Note: the PDK is modified. The flow below ran on IHP SG13G2 with a modified .lib file, in which the cells' delays, pin capacitances and power were randomly rescaled. The results are therefore not those of the original IHP SG13G2. The other PDK files (.lef, .gds, wire RC) are unchanged.

--- config.mk ---
export PLATFORM = ihp-sg13g2
export DESIGN_NAME = stopwatch_bcd
export DESIGN_NICKNAME = d
export VERILOG_FILES = /design/src/rtl/stopwatch_pkg.sv /design/src/rtl/bcd_digit.sv /design/src/rtl/stopwatch_bcd.sv
export SDC_FILE = /design/constraint.sdc
export NUM_CORES = 1
export LEC_CHECK = 0
export ABC_AREA = 1
export BUFFER_PORTS_ARGS = -buffer_cell sg13g2_buf_2
export CELL_PAD_IN_SITES_DETAIL_PLACEMENT = 1
export CELL_PAD_IN_SITES_GLOBAL_PLACEMENT = 1
export CORE_MARGIN = 20
export CORE_UTILIZATION = 40
export CTS_BUF_LIST = sg13g2_buf_4 sg13g2_buf_8 sg13g2_buf_16
export CTS_CLUSTER_SIZE = 7
export DETAILED_ROUTE_END_ITERATION = 8
export HOLD_SLACK_MARGIN = 0.03
export LIB_FILES = /design/modified/sg13g2_stdcell_typ_1p20V_25C.lib
export PLACE_DENSITY = 0.83
export SKIP_CTS_REPAIR_TIMING = 1
export SLEW_MARGIN = 20
export SYNTH_ARGS = -nofsm -noshare
export SYNTH_HDL_FRONTEND = slang
export SYNTH_HIERARCHICAL = 1
export SYNTH_SLANG_ARGS = --single-unit
--- constraint.sdc ---
create_clock -name i_clk -period 3.9 [get_ports i_clk]
set_input_delay 0.195 -clock i_clk [delete_from_list [all_inputs] [get_ports i_clk]]
set_output_delay 0.195 -clock i_clk [all_outputs]
set_load 0.1 [all_outputs]
--- src/rtl/stopwatch_pkg.sv ---
// Shared types and limits for the BCD stopwatch: run-state encoding, digit width
// and per-digit wrap values.
package stopwatch_pkg;

  typedef enum logic [1:0] {
    IDLE  = 2'd0,
    RUN   = 2'd1,
    PAUSE = 2'd2
  } state_t;

  localparam int DIGIT_W    = 4;
  localparam int PRESCALE_W = 10;

  localparam logic [DIGIT_W-1:0] SEC_ONES_MAX = 4'd9;
  localparam logic [DIGIT_W-1:0] SEC_TENS_MAX = 4'd5;
  localparam logic [DIGIT_W-1:0] MIN_ONES_MAX = 4'd9;
  localparam logic [DIGIT_W-1:0] MIN_TENS_MAX = 4'd5;

endpackage

--- src/rtl/bcd_digit.sv ---
// One BCD digit that counts 0..MAX and wraps; o_carry flags the increment that wraps
// it, so digits can be chained.
module bcd_digit
  import stopwatch_pkg::*;
#(
  parameter logic [DIGIT_W-1:0] MAX = 4'd9
) (
  input  logic               i_clk,
  input  logic               i_reset,
  input  logic               i_clear,
  input  logic               i_inc,
  output logic [DIGIT_W-1:0] o_value,
  output logic               o_carry
);

  logic [DIGIT_W-1:0] value_q;

  // NOTE: clocked state uses non-blocking assignments, so every register in the chain
  // samples the pre-edge value of its neighbour.
  always_ff @(posedge i_clk) begin
    if (!i_reset || i_clear) begin
      value_q <= '0;
    end else if (i_inc) begin
      value_q <= (value_q == MAX) ? '0 : value_q + 1'b1;
    end
  end

  assign o_value = value_q;
  assign o_carry = i_inc && (value_q == MAX);

endmodule

--- src/rtl/stopwatch_bcd.sv ---
// MM:SS BCD stopwatch. It counts rising edges of i_frequency while in RUN, divided down
// by a prescaler, and is controlled by clear/stop/start level commands.
module stopwatch_bcd
  import stopwatch_pkg::*;
#(
  parameter int TICKS_PER_SECOND = 1
) (
  input  logic               i_clk,
  input  logic               i_reset,
  input  logic               i_frequency,
  input  logic               i_start,
  input  logic               i_stop,
  input  logic               i_clear,
  output logic [DIGIT_W-1:0] o_sec_ones,
  output logic [DIGIT_W-1:0] o_sec_tens,
  output logic [DIGIT_W-1:0] o_min_ones,
  output logic [DIGIT_W-1:0] o_min_tens,
  output logic               o_running,
  output logic               o_tick,
  output logic               o_rollover
);

  localparam logic [PRESCALE_W-1:0] PRESC_LAST = PRESCALE_W'(TICKS_PER_SECOND - 1);

  state_t                  state_q, state_d;
  logic                    freq_q;
  logic                    freq_edge;
  logic                    count_en;
  logic                    sec_adv;
  logic [PRESCALE_W-1:0]   presc_q;
  logic [3:0]              carry;

  assign freq_edge = i_frequency & ~freq_q;
  // An edge arriving in the same cycle as a stop or clear is dropped, not deferred.
  assign count_en  = (state_q == RUN) && freq_edge && !i_clear && !i_stop;
  assign sec_adv   = count_en && (presc_q == PRESC_LAST);

  // NOTE: every combinational output gets a default first, so no path infers a latch.
  always_comb begin
    state_d = state_q;
    if (i_clear) begin
      state_d = IDLE;
    end else if (i_stop) begin
      if (state_q == RUN) state_d = PAUSE;
    end else if (i_start) begin
      state_d = RUN;
    end
  end

  always_ff @(posedge i_clk) begin
    if (!i_reset) begin
      state_q    <= IDLE;
      freq_q     <= 1'b0;
      presc_q    <= '0;
      o_running  <= 1'b0;
      o_tick     <= 1'b0;
      o_rollover <= 1'b0;
    end else begin
      state_q    <= state_d;
      freq_q     <= i_frequency;
      o_running  <= (state_d == RUN);
      o_tick     <= freq_edge;
      o_rollover <= carry[3];
      if (i_clear) begin
        presc_q <= '0;
      end else if (count_en) begin
        presc_q <= (presc_q == PRESC_LAST) ? '0 : presc_q + 1'b1;
      end
    end
  end

  bcd_digit #(.MAX(SEC_ONES_MAX)) u_sec_ones (
    .i_clk(i_clk), .i_reset(i_reset), .i_clear(i_clear),
    .i_inc(sec_adv), .o_value(o_sec_ones), .o_carry(carry[0])
  );

  bcd_digit #(.MAX(SEC_TENS_MAX)) u_sec_tens (
    .i_clk(i_clk), .i_reset(i_reset), .i_clear(i_clear),
    .i_inc(carry[0]), .o_value(o_sec_tens), .o_carry(carry[1])
  );

  bcd_digit #(.MAX(MIN_ONES_MAX)) u_min_ones (
    .i_clk(i_clk), .i_reset(i_reset), .i_clear(i_clear),
    .i_inc(carry[1]), .o_value(o_min_ones), .o_carry(carry[2])
  );

  bcd_digit #(.MAX(MIN_TENS_MAX)) u_min_tens (
    .i_clk(i_clk), .i_reset(i_reset), .i_clear(i_clear),
    .i_inc(carry[2]), .o_value(o_min_tens), .o_carry(carry[3])
  );

endmodule

--- ihp-sg13g2_excerpts/config.mk ---
# From ihp-sg13g2/config.mk (excerpt)
# A value set with ?= is a default, which the design's own settings replace.
export DONT_USE_CELLS += \
sg13g2_lgcp_1 \
sg13g2_sighold \
sg13g2_slgcp_1 \
sg13g2_dfrbp_2
export IO_PLACER_V ?= Metal2
export IO_PLACER_H ?= Metal3
export MIN_ROUTING_LAYER    ?= Metal2
export MAX_ROUTING_LAYER    ?= Metal5
--- ihp-sg13g2_excerpts/tech.lef ---
# From ihp-sg13g2/lef/sg13g2_tech.lef (excerpt)
LAYER Metal1
  TYPE ROUTING ;
  DIRECTION HORIZONTAL ;
  PITCH 0.42 ;
  WIDTH 0.16 ;
END Metal1
LAYER Metal2
  TYPE ROUTING ;
  DIRECTION VERTICAL ;
  PITCH 0.48 ;
  WIDTH 0.20 ;
END Metal2
LAYER Metal3
  TYPE ROUTING ;
  DIRECTION HORIZONTAL ;
  PITCH 0.42 ;
  WIDTH 0.20 ;
END Metal3
LAYER Metal4
  TYPE ROUTING ;
  DIRECTION VERTICAL ;
  PITCH 0.48 ;
  WIDTH 0.20 ;
END Metal4
LAYER Metal5
  TYPE ROUTING ;
  DIRECTION HORIZONTAL ;
  PITCH 0.42 ;
  WIDTH 0.20 ;
END Metal5
# From ihp-sg13g2/lef/sg13g2_stdcell.lef (excerpt)
SITE CoreSite
  CLASS CORE ;
  SIZE 0.48 BY 3.78 ;
END CoreSite
--- ihp-sg13g2_excerpts/setRC.tcl ---
# From ihp-sg13g2/setRC.tcl (excerpt)
# Resistance in kohm and capacitance in pF, per um of wire. Final timing uses extracted values instead.
set_layer_rc -layer Metal2 -resistance 2.53519E-03 -capacitance 1.69121E-04
set_layer_rc -layer Metal3 -resistance 1.54329E-03 -capacitance 1.82832E-04
set_layer_rc -layer Metal4 -resistance 6.31424E-04 -capacitance 1.66454E-04
set_layer_rc -layer Metal5 -resistance 6.84051E-04 -capacitance 8.57431E-05
set_wire_rc -signal -resistance 2.07259E-03 -capacitance 1.73072E-04
set_wire_rc -clock -resistance 2.48603E-03 -capacitance 1.44812E-04
--- ihp-sg13g2_excerpts/modified/cells.lib ---
/* Modified .lib (not the original IHP SG13G2 values) */
/* Excerpt of the modified library that the flow read. It holds, for a selection of cell families,
   the type with the most instances after synthesis of run 1. It also covers part of the worst setup
   path after synthesis of run 1. Delay tables are given for some arcs of that path, cut to the rows
   and columns near its slews and loads. The other tables are samples, cut to their first index
   points. Other cells, attributes and tables are omitted. */
/* /design/modified/sg13g2_stdcell_typ_1p20V_25C.lib (modified) */
library (sg13g2_stdcell_typ_1p20V_25C) {
  delay_model : table_lookup;
  capacitive_load_unit (1,pf);
  leakage_power_unit : "1pW";
  time_unit : "1ns";
  voltage_unit : "1V";
  input_threshold_pct_fall : 50;
  input_threshold_pct_rise : 50;
  nom_voltage : 1.2;
  output_threshold_pct_fall : 50;
  output_threshold_pct_rise : 50;
  slew_lower_threshold_pct_fall : 20;
  slew_lower_threshold_pct_rise : 20;
  slew_upper_threshold_pct_fall : 80;
  slew_upper_threshold_pct_rise : 80;
  power_lut_template (POWER_7x7ds1) {
    variable_1 : input_transition_time;
    variable_2 : total_output_net_capacitance;
  }
  lu_table_template (TIMING_DELAY_7x7ds1) {
    variable_1 : input_net_transition;
    variable_2 : total_output_net_capacitance;
  }
  power_lut_template (passive_POWER_7x1ds1) {
    variable_1 : input_transition_time;
  }
  cell (sg13g2_a21oi_1) {
    area : 9.072;
    cell_leakage_power : 54.949;
    pin (Y) {
      direction : "output";
      function : "!((A1*A2)+B1)";
      timing () {
        related_pin : "A1";
        timing_sense : negative_unate;
        timing_type : combinational;
        cell_rise (TIMING_DELAY_7x7ds1) {
          index_1 ("0.0186, 0.0966, 0.174");
          index_2 ("0.001, 0.0234");
          values ( \
            "0.0469102, 0.178703", \
            "0.0726478, 0.211162", \
            "0.0867366, 0.238452" \
          );
        }
      }
    }
    pin (A1) {
      direction : "input";
      capacitance : 0.00283308;
      rise_capacitance : 0.00280676;
      fall_capacitance : 0.0028594;
    }
    pin (A2) {
      direction : "input";
      capacitance : 0.00286652;
      rise_capacitance : 0.00291007;
      fall_capacitance : 0.00282297;
    }
    pin (B1) {
      direction : "input";
      capacitance : 0.00270559;
      rise_capacitance : 0.00277187;
      fall_capacitance : 0.00263932;
    }
  }
  cell (sg13g2_and3_1) {
    area : 12.7008;
    cell_leakage_power : 104.13;
    pin (X) {
      direction : "output";
      function : "(A*B*C)";
      timing () {
        related_pin : "A";
        timing_sense : positive_unate;
        timing_type : combinational;
        cell_rise (TIMING_DELAY_7x7ds1) {
          index_1 ("0.0186, 0.0966");
          index_2 ("0.001, 0.0234");
          values ( \
            "0.0943954, 0.173783", \
            "0.127785, 0.207709" \
          );
        }
      }
    }
    pin (A) {
      direction : "input";
      capacitance : 0.00202858;
      rise_capacitance : 0.00202288;
      fall_capacitance : 0.00203426;
    }
    pin (B) {
      direction : "input";
      capacitance : 0.00201153;
      rise_capacitance : 0.00204522;
      fall_capacitance : 0.00197783;
    }
    pin (C) {
      direction : "input";
      capacitance : 0.00201798;
      rise_capacitance : 0.00206129;
      fall_capacitance : 0.00197468;
    }
  }
  cell (sg13g2_buf_1) {
    area : 7.2576;
    cell_leakage_power : 92.6663;
    pin (X) {
      direction : "output";
      function : "A";
      timing () {
        related_pin : "A";
        timing_sense : positive_unate;
        timing_type : combinational;
        cell_rise (TIMING_DELAY_7x7ds1) {
          index_1 ("0.0186, 0.0966");
          index_2 ("0.001, 0.0234");
          values ( \
            "0.0511919, 0.118774", \
            "0.0854635, 0.153705" \
          );
        }
      }
    }
    pin (A) {
      direction : "input";
      capacitance : 0.00172018;
      rise_capacitance : 0.00174247;
      fall_capacitance : 0.00169788;
    }
  }
  cell (sg13g2_dfrbpq_1) {
    area : 48.9888;
    cell_leakage_power : 403.308;
    pin (Q) {
      direction : "output";
      function : "IQ";
      timing () {
        related_pin : "CLK";
        timing_sense : non_unate;
        timing_type : rising_edge;
        cell_fall (TIMING_DELAY_7x7ds1) {
          index_1 ("0.0186, 0.0966");
          index_2 ("0.001, 0.0234");
          values ( \
            "0.197485, 0.267671", \
            "0.245624, 0.315972" \
          );
        }
      }
    }
    pin (CLK) {
      direction : "input";
      capacitance : 0.00274198;
      rise_capacitance : 0.00293966;
      fall_capacitance : 0.00251136;
      internal_power () {
        rise_power (passive_POWER_7x1ds1) {
          index_1 ("0.0186, 0.0966, 0.174");
          values ( \
            "0.017233, 0.0166304, 0.0166716" \
          );
        }
      }
    }
    pin (D) {
      direction : "input";
      capacitance : 0.00140542;
      rise_capacitance : 0.00139543;
      fall_capacitance : 0.00141542;
    }
    pin (RESET_B) {
      direction : "input";
      capacitance : 0.00503579;
      rise_capacitance : 0.00504562;
      fall_capacitance : 0.0050276;
    }
    ff (IQ,IQN) {
      clear : "RESET_B'";
      clocked_on : "CLK";
      next_state : "D";
    }
  }
  cell (sg13g2_inv_1) {
    area : 5.4432;
    cell_leakage_power : 49.1425;
    pin (Y) {
      direction : "output";
      function : "!(A)";
      timing () {
        related_pin : "A";
        timing_sense : negative_unate;
        timing_type : combinational;
        cell_rise (TIMING_DELAY_7x7ds1) {
          index_1 ("0.0186, 0.0966, 0.174");
          index_2 ("0.001, 0.0234");
          values ( \
            "0.0289962, 0.119705", \
            "0.0561651, 0.179604", \
            "0.0697376, 0.227052" \
          );
        }
      }
    }
    pin (A) {
      direction : "input";
      capacitance : 0.00232263;
      rise_capacitance : 0.00236455;
      fall_capacitance : 0.00228073;
    }
  }
  cell (sg13g2_nand2_1) {
    area : 7.2576;
    cell_leakage_power : 83.683;
    pin (Y) {
      direction : "output";
      function : "!(A*B)";
      timing () {
        related_pin : "A";
        timing_sense : negative_unate;
        timing_type : combinational;
        cell_rise (TIMING_DELAY_7x7ds1) {
          index_1 ("0.0966, 0.174");
          index_2 ("0.001, 0.0234");
          values ( \
            "0.039335, 0.116562", \
            "0.0487614, 0.146977" \
          );
        }
      }
      internal_power () {
        related_pin : "B";
        rise_power (POWER_7x7ds1) {
          index_1 ("0.0186, 0.0966, 0.174");
          index_2 ("0.001, 0.0234");
          values ( \
            "0.00272377, 0.00292979", \
            "0.00251076, 0.00273971", \
            "0.00267321, 0.0026536" \
          );
        }
      }
    }
    pin (A) {
      direction : "input";
      capacitance : 0.00213559;
      rise_capacitance : 0.00216645;
      fall_capacitance : 0.00210472;
    }
    pin (B) {
      direction : "input";
      capacitance : 0.00220381;
      rise_capacitance : 0.00229106;
      fall_capacitance : 0.00211655;
    }
  }
  cell (sg13g2_nor2_1) {
    area : 7.2576;
    cell_leakage_power : 74.6312;
    pin (Y) {
      direction : "output";
      function : "!(A+B)";
      timing () {
        related_pin : "A";
        timing_sense : negative_unate;
        timing_type : combinational;
        cell_rise (TIMING_DELAY_7x7ds1) {
          index_1 ("0.0966, 0.174, 0.3294");
          index_2 ("0.001, 0.0234");
          values ( \
            "0.0780766, 0.242808", \
            "0.0933769, 0.275123", \
            "0.112104, 0.331967" \
          );
        }
      }
      internal_power () {
        related_pin : "B";
        rise_power (POWER_7x7ds1) {
          index_1 ("0.0186, 0.0966");
          index_2 ("0.001, 0.0234, 0.039");
          values ( \
            "0.00251203, 0.00298187, 0.00298469", \
            "0.00241821, 0.00269703, 0.00273697" \
          );
        }
      }
    }
    pin (A) {
      direction : "input";
      capacitance : 0.00273661;
      rise_capacitance : 0.00271096;
      fall_capacitance : 0.00276226;
    }
    pin (B) {
      direction : "input";
      capacitance : 0.00262715;
      rise_capacitance : 0.00269349;
      fall_capacitance : 0.00256081;
    }
  }
  cell (sg13g2_nor2b_2) {
    area : 12.7008;
    pin (Y) {
      direction : "output";
      function : "!(A+!B_N)";
      timing () {
        related_pin : "A";
        timing_sense : negative_unate;
        timing_type : combinational;
        cell_fall (TIMING_DELAY_7x7ds1) {
          index_1 ("0.0186, 0.0966, 0.174");
          index_2 ("0.001, 0.0468");
          values ( \
            "0.0238621, 0.0906922", \
            "0.0467616, 0.14567", \
            "0.0588113, 0.187014" \
          );
        }
      }
    }
    pin (A) {
      direction : "input";
      capacitance : 0.00510449;
      rise_capacitance : 0.00524518;
      fall_capacitance : 0.0049638;
    }
    pin (B_N) {
      direction : "input";
      capacitance : 0.00241242;
      rise_capacitance : 0.00245252;
      fall_capacitance : 0.00237233;
    }
  }
  cell (sg13g2_nor4_1) {
    area : 10.8864;
    pin (Y) {
      direction : "output";
      function : "!(A+B+C+D)";
      timing () {
        related_pin : "D";
        timing_sense : negative_unate;
        timing_type : combinational;
        cell_rise (TIMING_DELAY_7x7ds1) {
          index_1 ("0.0186, 0.0966");
          index_2 ("0.001, 0.0234");
          values ( \
            "0.0848261, 0.405414", \
            "0.113931, 0.43573" \
          );
        }
      }
    }
    pin (A) {
      direction : "input";
      capacitance : 0.00268807;
      rise_capacitance : 0.00265716;
      fall_capacitance : 0.00271898;
    }
    pin (B) {
      direction : "input";
      capacitance : 0.0027027;
      rise_capacitance : 0.00269448;
      fall_capacitance : 0.00271091;
    }
    pin (C) {
      direction : "input";
      capacitance : 0.0026751;
      rise_capacitance : 0.00268755;
      fall_capacitance : 0.00266263;
    }
    pin (D) {
      direction : "input";
      capacitance : 0.00254933;
      rise_capacitance : 0.00263201;
      fall_capacitance : 0.00246666;
    }
  }
  cell (sg13g2_o21ai_1) {
    area : 9.072;
    cell_leakage_power : 113.976;
    pin (Y) {
      direction : "output";
      function : "!((A1+A2)*B1)";
      timing () {
        related_pin : "A1";
        timing_sense : negative_unate;
        timing_type : combinational;
        cell_rise (TIMING_DELAY_7x7ds1) {
          index_1 ("0.0186, 0.0966");
          index_2 ("0.001, 0.0234, 0.039");
          values ( \
            "0.0574837, 0.192319, 0.284646", \
            "0.0819995, 0.220188, 0.312758" \
          );
        }
      }
    }
    pin (A1) {
      direction : "input";
      capacitance : 0.0034727;
      rise_capacitance : 0.00356811;
      fall_capacitance : 0.00337729;
    }
    pin (A2) {
      direction : "input";
      capacitance : 0.00344082;
      rise_capacitance : 0.00363337;
      fall_capacitance : 0.00324827;
    }
    pin (B1) {
      direction : "input";
      capacitance : 0.00330592;
      rise_capacitance : 0.00339861;
      fall_capacitance : 0.00321323;
    }
  }
  cell (sg13g2_tiehi) {
    area : 7.2576;
    cell_leakage_power : 32.517;
    pin (L_HI) {
      direction : "output";
      function : "1";
    }
  }
  cell (sg13g2_xnor2_1) {
    area : 14.5152;
    cell_leakage_power : 103.227;
    pin (Y) {
      direction : "output";
      function : "!(A^B)";
      timing () {
        related_pin : "A";
        timing_sense : non_unate;
        timing_type : combinational;
        cell_rise (TIMING_DELAY_7x7ds1) {
          index_1 ("0.0186, 0.0966");
          index_2 ("0.001, 0.0234, 0.039");
          values ( \
            "0.0598357, 0.205057, 0.303982", \
            "0.0901316, 0.240441, 0.339767" \
          );
        }
      }
    }
    pin (A) {
      direction : "input";
      capacitance : 0.00494718;
      rise_capacitance : 0.00497638;
      fall_capacitance : 0.00491797;
    }
    pin (B) {
      direction : "input";
      capacitance : 0.00447771;
      rise_capacitance : 0.00449646;
      fall_capacitance : 0.00445897;
    }
  }
}
Results with the modified .lib:
== The excerpt's cells in the synthesized netlist of run 1 ==
Cells by type
  nand2_1: count 45, area of all instances 326.6 um^2
  dfrbpq_1: count 32, area of all instances 1567.6 um^2
  inv_1: count 29, area of all instances 157.9 um^2
  nor2_1: count 26, area of all instances 188.7 um^2
  nor2b_2: count 7, area of all instances 88.9 um^2
  a21oi_1: count 7, area of all instances 63.5 um^2
  o21ai_1: count 7, area of all instances 63.5 um^2
  tiehi: count 5, area of all instances 36.3 um^2
  and3_1: count 3, area of all instances 38.1 um^2
  xnor2_1: count 2, area of all instances 29.0 um^2
  nor4_1: count 1, area of all instances 10.9 um^2
  buf_1: count 1, area of all instances 7.3 um^2
  other types (12): count 44, area of all instances 459.0 um^2
  all cells: count 209, area of all instances 3037.3 um^2

== Cell delays on the worst setup path before layout of run 1 ==
Ideal clock, no wire load.
Start of the path
  path kind: register -> register
  launch clock arrival: 0.0000 ns
Arc by arc
  dfrbpq_1: timing arc CLK to Q, transitions rise to fall, input slew 0.0000 ns, fanout 2, output load 0.0050 pF, arc delay 0.1987 ns
  inv_1: timing arc A to Y, transitions fall to rise, input slew 0.0334 ns, fanout 1, output load 0.0022 pF, arc delay 0.0392 ns
  nand2_1: timing arc A to Y, transitions rise to fall, input slew 0.0287 ns, fanout 1, output load 0.0053 pF, arc delay 0.0463 ns
  nor2_2: timing arc A to Y, transitions fall to rise, input slew 0.0394 ns, fanout 2, output load 0.0045 pF, arc delay 0.0670 ns
  nand2_1: timing arc A to Y, transitions rise to fall, input slew 0.0481 ns, fanout 6, output load 0.0159 pF, arc delay 0.0954 ns
  nor4_1: timing arc D to Y, transitions fall to rise, input slew 0.0928 ns, fanout 6, output load 0.0142 pF, arc delay 0.3018 ns
  nand3_1: timing arc B to Y, transitions rise to fall, input slew 0.3531 ns, fanout 2, output load 0.0076 pF, arc delay 0.1612 ns
  nor3_2: timing arc C to Y, transitions fall to rise, input slew 0.1495 ns, fanout 4, output load 0.0118 pF, arc delay 0.1571 ns
  nand2_2: timing arc A to Y, transitions rise to fall, input slew 0.1875 ns, fanout 6, output load 0.0185 pF, arc delay 0.1070 ns
  nor2_1: timing arc A to Y, transitions fall to rise, input slew 0.1198 ns, fanout 5, output load 0.0115 pF, arc delay 0.1622 ns
  nand3_1: timing arc B to Y, transitions rise to fall, input slew 0.1478 ns, fanout 2, output load 0.0076 pF, arc delay 0.1224 ns
  nor3_2: timing arc C to Y, transitions fall to rise, input slew 0.1495 ns, fanout 4, output load 0.0118 pF, arc delay 0.1571 ns
  nand2_2: timing arc A to Y, transitions rise to fall, input slew 0.1875 ns, fanout 6, output load 0.0185 pF, arc delay 0.1070 ns
  nor2b_1: timing arc A to Y, transitions fall to rise, input slew 0.1198 ns, fanout 1, output load 0.0022 pF, arc delay 0.0830 ns
  nand3_1: timing arc A to Y, transitions rise to fall, input slew 0.0672 ns, fanout 1, output load 0.0021 pF, arc delay 0.0602 ns
  nand2_1: timing arc A to Y, transitions fall to rise, input slew 0.1023 ns, fanout 1, output load 0.0052 pF, arc delay 0.0550 ns
  nor2b_2: timing arc A to Y, transitions rise to fall, input slew 0.0431 ns, fanout 1, output load 0.0014 pF, arc delay 0.0318 ns
At the end point
  arrival: 1.9521 ns
  required time: 3.7471 ns
  slack: 1.7949 ns

Results with the modified .lib:
==> results.py, run 1 <==
metrics = {
    "critical_path": {
        "startpoint_type": "flop",
        "end_kind": "flop",
        "critical_path_arrival_ps": 2530,
        "worstPathRequired_ps": 3970,
        "timing_worst_setup_path_type": "flop to flop",
        "critPathMaxFanout": 6,
    },
    "timing": {
        "worstMarginPinSlew_ps": 467,
        "drv_fanout": 0,
        "min_period_over_period": 0.629,
        "tns_ps": 0,
        "fmaxAchievable_mhz": 407,
        "rsz0062_at_grt": "no",
        "final_hold_viol_count": 0,
        "slew_headroom": 0.814,
        "min_period_ps": 2450,
        "setup_viol": 0,
        "hold_slack_ps": 165,
        "finClkSkew_ps": 3.15,
        "slew_viol_final": 0,
    },
    "finish": {
        "mostFrequentLayoutCells": "nand2_1, dfrbpq_1, tiehi",
        "fillers": 549,
        "nets": 277,
        "area_growth_pct": 17.9,
        "stdcell_count": 269,
        "final_common_cell": "nand2_1",
        "drive_gt1_frac": 0.193,
        "antennaDiodeCount": 0,
    },
    "floorplanning": {
        "start_util": 0.420,
        "num_io_pins": 25,
        "coreArea_um2": 7220,
        "rows": 22,
        "n_tap_cell": 0,
        "fp.dieArea_um2": 16200,
        "fp.dieW_um": 127,
        "die_y_um": 127,
    },
    "global_route": {
        "grt_antenna_before_repair": 0,
        "grt_max_degree": 9,
        "grt_use_total": 0.0459,
        "grt_pass1_vias": 1405,
        "grt_pass1_wl_um": 8040,
        "grt_overflow": 0,
    },
    "clocking": {
        "clock_path_buffers": 2,
        "h-tree-depth": 3,
        "clkTransAtPathRegs_ps": 40,
        "insertion_delay_ps": 210,
        "cts_tree": "built",
        "numCtsBuffers": 9,
        "cts.sinks": 32,
        "clk_root_buffer_cell": "buf_4",
    },
    "pwr": {
        "leakage_uw": 0.129,
        "ir_drop_uv": 1810,
        "powerDensity_nw_per_um2": 263,
    },
    "yosys": {
        "yosysUniqueCellTypes": 24,
        "yosysWarnings": 7,
        "syn-cell-area_um2": 3040,
        "ys_seq_area_frac": 0.516,
        "postSynthCellCount": 209,
        "postSynthAreaPerCell_um2": 14.5,
        "ys_ff_latch": 32,
    },
    "route": {
        "ant_nets": 0,
        "wl_um": 4860,
        "routedWlPerCell_um": 18.1,
        "remaining_drc_errors": 0,
        "via_per_inst": 4.91,
        "drt_iter0_markers": 28,
        "vias": 1322,
        "dr.pass1.iters": 4,
    },
    "status": {
        "status": "complete, no violations",
    },
    "worst_hold_path": {
        "hp-class": "primary input to flop",
    },
    "placed_design": {
        "numPlacedInstances": 260,
        "io_buffer_count": 24,
        "dpl.hpwl_um": 3930,
        "gp_congestion": 0.486,
    },
    "run": {
        "max-cap-violations": 0,
    },
}
==> registers in the layout (all words and copies together), names as in the netlist <==
name	cells
u_min_ones/o_value	4
state_q	2
freq_q	1
o_rollover	1
o_tick	1
u_sec_ones/o_value	4
u_sec_tens/o_value	4
presc_q	10
u_min_tens/o_value	4
o_running	1
==> Yosys cell counts <==
cell type | instances | area (µm²)
nand2_1 | 45 | 327
dfrbpq_1 | 32 | 1570
inv_1 | 29 | 158
nor2_1 | 26 | 189
nand3_1 | 16 | 145
nand4_1 | 8 | 87.1
a21oi_1 | 7 | 63.5
nor2b_2 | 7 | 88.9
o21ai_1 | 7 | 63.5
tiehi | 5 | 36.3
and3_1 | 3 | 38.1
nand2b_1 | 3 | 27.2
nor2_2 | 3 | 32.7
nor2b_1 | 3 | 27.2
inv_4 | 2 | 21.8
inv_8 | 2 | 36.3
nand2_2 | 2 | 21.8
nor3_2 | 2 | 32.7
xnor2_1 | 2 | 29.0
a22oi_1 | 1 | 10.8
and2_1 | 1 | 9.07
buf_1 | 1 | 7.26
inv_2 | 1 | 7.26
nor4_1 | 1 | 10.9
==> stage by stage <==
| step | total power [µW] | worst slack, ps | cell area (µm²) | util |
|---|---|---|---|---|
| 2_1_floorplan | 717 | 1790 | 3230 | - |
| 3_3_place_gp | 724 | 1520 | 3450 | 0.478 |
| 3_5_place_dp | 724 | 1410 | 3450 | 0.478 |
| 5_1_grt | 963 | 1090 | 3580 | 0.496 |
| 4_1_cts | 947 | 1450 | 3580 | 0.496 |
| 6_report | 942 | 1450 | 3580 | 0.496 |
==> final timing paths <==
check / to / depth (start not counted) / slack, ps / from
max: u_min_tens/o_value[3] / 15 / 1450 / state_q[0]
min: freq_q / 3 / 170 / i_frequency
max reg2reg: u_min_tens/o_value[3] / 15 / 1450 / state_q[0]
min reg2reg: o_tick / 1 / 330 / freq_q
==> critical path, stage by stage (launching register included) <==
cell,delay [ps]
dfrbpq_1,250
inv_1,60
nor2_1,100
nand2_1,140
nor4_1,410
nand3_1,180
nor3_2,170
nand2_2,120
nor2_1,200
nand3_1,140
nor3_2,180
nand2_2,120
nor2b_1,80
nand3_1,70
nand2_1,50
nor2b_2,30
==> kinds of logic after synthesis <==
group,count (synthesis),share of synthesized area
AND/OR/NAND/NOR,120,0.341
buffers and inverters,35,0.0759
flip-flops,32,0.516
AO/OA/AOI/OAI,15,0.0454
other,5,0.0119
XOR/XNOR,2,0.00956
==> where the power goes <==
part           internal, µW  switching (µW)  total, µW
Clock                   155            69.9        225
Combinational          8.51            13.3       21.8
Sequential              695           0.405        695
Total                   858            83.6        942
==> routing by layer <==
metal / global-route usage / vias up / routed length [µm] / share of wire
Metal1: - / 772 / - / -
Metal2: 0.123 / 544 / 2840 / 0.58
Metal3: 0.0678 / 6 / 2000 / 0.41
Metal4: 0 / 0 / 21 / 0.0043
Metal5: 0 / - / 0 / 0
==> layout make-up <==
class                      count  area [µm²]  share of cell area
inverter                      34         223              0.0623
multi-input combinational    137        1200               0.336
clock buffer                   9         131              0.0365
sequential                    32        1570               0.438
timing repair buffer          25         225              0.0628
tie                           32         232              0.0648
No activity file was read; power rests on OpenSTA's default activity.
==> inputs of run 2 (changes only) <==
- clock period: 3.9 -> 2.4 ns (I/O delays scaled with it)
Results with the modified .lib:
==> results.py, run 2 (synthesis results as in run 1) <==
metrics = {
    "route": {
        "dr.pass1.iters": 4,
        "routedWlPerCell_um": 19.3,
        "wl_metal4_um": 26,
        "ant_nets": 0,
        "metal2_length_um": 3160,
        "vias": 1356,
        "remaining_drc_errors": 0,
        "drt_iter0_markers": 30,
        "via_per_inst": 5.02,
        "wl_metal3_um": 2030,
        "wl_um": 5220,
    },
    "timing": {
        "finClkSkew_ps": 6.23,
        "min_period_over_period": 0.889,
        "drv_fanout": 0,
        "slew_headroom": 0.909,
        "slew_viol_final": 0,
        "rsz0062_at_grt": "no",
        "fmaxAchievable_mhz": 469,
        "final_hold_viol_count": 0,
        "min_period_ps": 2130,
        "worstMarginPinSlew_ps": 228,
        "tns_ps": 0,
        "setup_viol": 0,
        "hold_slack_ps": 103,
    },
    "floorplanning": {
        "fp.dieArea_um2": 16200,
        "rows": 22,
        "n_tap_cell": 0,
        "coreArea_um2": 7220,
        "start_util": 0.420,
        "die_y_um": 127,
        "num_io_pins": 25,
        "fp.dieW_um": 127,
    },
    "finish": {
        "fillers": 550,
        "seqCellArea_um2": 1570,
        "final_common_cell": "nand2_1",
        "stdcell_count": 270,
        "regMostFlops": "presc_q",
        "drive_gt1_frac": 0.196,
        "antennaDiodeCount": 0,
        "multiInputGateArea_um2": 1210,
        "mostFrequentLayoutCells": "nand2_1, dfrbpq_1, tiehi",
        "nets": 278,
        "largest_register_ffs": 10,
        "area_growth_pct": 18.3,
    },
    "status": {
        "status": "complete, no violations",
    },
    "critical_path": {
        "end_kind": "flop",
        "worstPathRequired_ps": 2460,
        "timing_worst_setup_path_type": "flop to flop",
        "slowest_delay_ps": 250,
        "path_cells": "inv_1, nor2_1, nand2_1, nor4_1, nand3_1, nor3_2, nand2_2, nor2_2, nand3_1, nor3_2, nand2_2, o21ai_1, nand2_1, nor2_1",
        "critical_path_arrival_ps": 2190,
        "startpoint_type": "flop",
        "crit_path_top_delay_cell": "dfrbpq_1",
        "critPathMaxFanout": 6,
    },
    "clocking": {
        "clock_path_buffers": 2,
        "clkTransAtPathRegs_ps": 40,
        "cts.sinks": 32,
        "h-tree-depth": 3,
        "insertion_delay_ps": 220,
        "numCtsBuffers": 9,
        "cts_tree": "built",
        "clk_root_buffer_cell": "buf_4",
    },
    "placed_design": {
        "numPlacedInstances": 261,
        "io_buffer_count": 24,
        "gp_congestion": 0.497,
        "dpl.hpwl_um": 4150,
    },
    "run": {
        "max-cap-violations": 0,
    },
    "worst_hold_path": {
        "hp-class": "primary input to flop",
    },
    "global_route": {
        "grt_use_total": 0.0482,
        "grt_pass1_vias": 1513,
        "grt_antenna_before_repair": 0,
        "grt_overflow": 0,
        "grt_pass1_wl_um": 8650,
        "grt_max_degree": 9,
    },
    "pwr": {
        "leakage_uw": 0.129,
        "powerDensity_nw_per_um2": 427,
        "ir_drop_uv": 4960,
    },
}
-- run 2: changes by cell type in the layout (fill, tap and decap cells not counted) --
cell	delta
nor2_1	-1
buf_1	+1
nor2_2	+1
-- run 2: worst paths after layout --
path,start,to,slack (ps),cells past startpoint
setup / recovery,state_q[0],u_min_tens/o_value[2],270,14
hold / removal,i_frequency,freq_q,100,3
setup reg to reg,state_q[0],u_min_tens/o_value[2],270,14
hold reg to reg,freq_q,o_tick,340,1
-- run 2: area by class of cell --
type	instances	share of cell area
Timing Repair Buffer	26	0.0646
Clock buffer	9	0.0364
Inverter	34	0.0621
Multi-Input combinational cell	137	0.336
Sequential cell	32	0.436
Tie cell	32	0.0646
-- run 2: through the flow --
step           cell area (µm²)   util  setup WS [ps]  total power [µW]
3_5_place_dp              3460  0.479            216              1180
3_3_place_gp              3460  0.479            332              1180
4_1_cts                   3590  0.497            187              1540
6_report                  3590  0.497            266              1530
5_1_grt                   3590  0.497           28.8              1570
2_1_floorplan             3230      -            295              1170
-- run 2: metal layers --
layer   GRT usage  part of all wire
Metal5          0                 0
Metal4          0            0.0050
Metal3     0.0691              0.39
Metal2      0.132              0.61
-- run 2: worst max-delay path: cells and delay by family (launching register included) --
kind / cells / cell delay [ps]
buffers and inverters: 1 / 50
AND/OR/NAND/NOR: 12 / 1530
AO/OA/AOI/OAI: 1 / 110
flip-flops: 1 / 250
-- run 2: power by group --
| part | internal [µW] | switching (µW) | total (µW) |
|---|---|---|---|
| Sequential | 1130 | 0.630 | 1130 |
| Combinational | 13.9 | 21.8 | 35.7 |
| Clock | 252 | 116 | 368 |
==> inputs of run 3 (changes only) <==
- PLACE_DENSITY: 0.83 -> 0.82
- SYNTH_HIERARCHICAL: 1 -> not set
Results with the modified .lib:
==> results.py, run 3 <==
metrics = {
    "critical_path": {
        "critical_path_arrival_ps": 1540,
        "worstPathRequired_ps": 2460,
        "timing_worst_setup_path_type": "flop to flop",
        "crit_path_top_delay_cell": "dfrbpq_1",
        "critPathMaxFanout": 7,
        "path_cells": "nor2_2, nand2_2, nor2_2, nand3_1, nor2b_2, buf_1, nand2_2, nand2_1, a21oi_1",
        "startpoint_type": "flop",
        "crit_family": "simple AND/OR/NAND/NOR gates",
        "r2r_slack_ps": 920,
        "worst-path-buf-inv": 1,
        "slowest_delay_ps": 250,
        "end_kind": "flop",
    },
    "yosys": {
        "postSynthCellCount": 199,
        "yosysMostFrequentCell": "nand2_1",
        "ys_seq_area_frac": 0.518,
        "yosysWarnings": 1,
        "yosysUniqueCellTypes": 27,
        "yosys.area.top_type_share": 0.518,
        "ys.flop_type": "dfrbpq_1",
        "ys_ff_latch": 32,
        "postSynthAreaPerCell_um2": 15.2,
        "synth_area_leaders": "dfrbpq_1, nand2_1, a21oi_1, nor2_1, nand3_1",
        "yosys-top-cells-count": "nand2_1, dfrbpq_1, inv_1, a21oi_1, nor2_1",
        "synth_area_leader_cell": "dfrbpq_1",
        "syn-cell-area_um2": 3020,
    },
    "route": {
        "dr.pass1.iters": 4,
        "wl_um": 5060,
        "metal2_length_um": 2960,
        "remaining_drc_errors": 0,
        "wl_metal4_um": 32,
        "maxUsedRoutingLayer": "Metal4",
        "drt_iter0_markers": 39,
        "routedWlPerCell_um": 19.2,
        "via_per_inst": 5.09,
        "ant_nets": 0,
        "vias": 1339,
        "wl_metal3_um": 2070,
    },
    "clocking": {
        "clock_path_buffers": 2,
        "insertion_delay_ps": 220,
        "cts_tree": "built",
        "cts.sinks": 32,
        "clkTransAtPathRegs_ps": 40,
        "clk_root_buffer_cell": "buf_4",
        "numCtsBuffers": 9,
        "h-tree-depth": 3,
    },
    "floorplanning": {
        "start_util": 0.421,
        "n_tap_cell": 0,
        "num_io_pins": 25,
        "fp.dieArea_um2": 16100,
        "rows": 22,
        "fp.dieW_um": 127,
        "die_y_um": 127,
        "coreArea_um2": 7190,
    },
    "timing": {
        "worstMarginPinSlew_ps": 242,
        "min_period_ps": 1480,
        "min_period_over_period": 0.615,
        "finClkSkew_ps": 4.55,
        "tns_ps": 0,
        "rsz0062_at_grt": "no",
        "fin_ws_ps": 924,
        "drv_fanout": 0,
        "hold_slack_ps": 86.5,
        "slew_headroom": 0.904,
        "slew_viol_final": 0,
        "final_hold_viol_count": 0,
        "fmaxAchievable_mhz": 677,
        "setup_viol": 0,
    },
    "placed_design": {
        "place_ws_ps": 935,
        "numPlacedInstances": 254,
        "dpl.hpwl_um": 3990,
        "post_dp_cell_area_um2": 3460,
        "gp_congestion": 0.496,
        "io_buffer_count": 24,
    },
    "global_route": {
        "grt_use_total": 0.0475,
        "grt_overflow": 0,
        "grt_pass1_wl_um": 8370,
        "grt_max_degree": 9,
        "grt_pass1_vias": 1434,
        "grt_antenna_before_repair": 0,
    },
    "finish": {
        "nets": 271,
        "drive_gt1_frac": 0.202,
        "regMostFlops": "presc_q",
        "area_growth_pct": 18.7,
        "stdcell_count": 263,
        "largest_register_ffs": 10,
        "mostFrequentLayoutCells": "nand2_1, dfrbpq_1, tiehi",
        "final_area_um2": 3590,
        "final_common_cell": "nand2_1",
        "antennaDiodeCount": 0,
    },
    "worst_hold_path": {
        "hp-class": "primary input to flop",
    },
    "pwr": {
        "ir_drop_uv": 2080,
        "powerDensity_nw_per_um2": 426,
        "leakage_uw": 0.127,
    },
    "status": {
        "status": "complete, no violations",
    },
    "run": {
        "max-cap-violations": 0,
    },
}
==> run 3: cell types whose count changed after synthesis, moves of 4 or more <==
cell,change
inv_2,+4
nor2b_2,-4
nand2_1,-4
tiehi,-4
nand3_1,-4
inv_1,-11
nand3b_1,+5
nor3_1,+4
nor2_1,-10
nand4_1,-4
a21oi_1,+9
==> run 3: where the power goes <==
part	switching [µW]	internal (µW)
Clock	117	252
Sequential	0.909	1130
Combinational	21.0	11.9
Total	139	1390
==> run 3: routing by layer <==
metal	up-vias	track usage
Metal4	0	0
Metal1	764	-
Metal3	10	0.0698
Metal2	565	0.128
Metal5	-	0
==> run 3: worst paths after layout <==
check | startpoint | end | cells after the start
hold / removal | i_reset | freq_q | 3
hold reg to reg | freq_q | o_tick | 1
setup reg to reg | state_q[1] | u_min_tens.o_value[1] | 9
setup / recovery | state_q[1] | u_min_tens.o_value[1] | 9
==> run 3: worst reg2reg max path, delay by kind of cell, from the launching register on <==
| kind | cells | stage delay, ps |
|---|---|---|
| buffers and inverters | 1 | 170 |
| AO/OA/AOI/OAI | 1 | 60 |
| flip-flops | 1 | 250 |
| AND/OR/NAND/NOR | 7 | 830 |
==> run 3: cells by family after synthesis <==
| family | Yosys count | synth area share |
|---|---|---|
| AO/OA/AOI/OAI | 27 | 0.0828 |
| buffers and inverters | 28 | 0.0600 |
| other | 1 | 0.00240 |
| AND/OR/NAND/NOR | 105 | 0.308 |
| XOR/XNOR | 6 | 0.0288 |
| flip-flops | 32 | 0.518 |
==> run 3: through the flow <==
step                      utilization  power, µW
after detailed placement        0.482       1170
after floorplan                     -       1160
after CTS                       0.500       1540
after global routing            0.500       1570
after global placement          0.482       1170
final                           0.500       1530
==> run 3: layout make-up <==
class                           instances  area [µm²]
Tie cell                               32         232
Timing Repair Buffer                   28         247
Inverter                               24         145
Clock buffer                            9         131
Sequential cell                        32        1570
Fill cell                             534        3590
Multi-Input combinational cell        138        1270
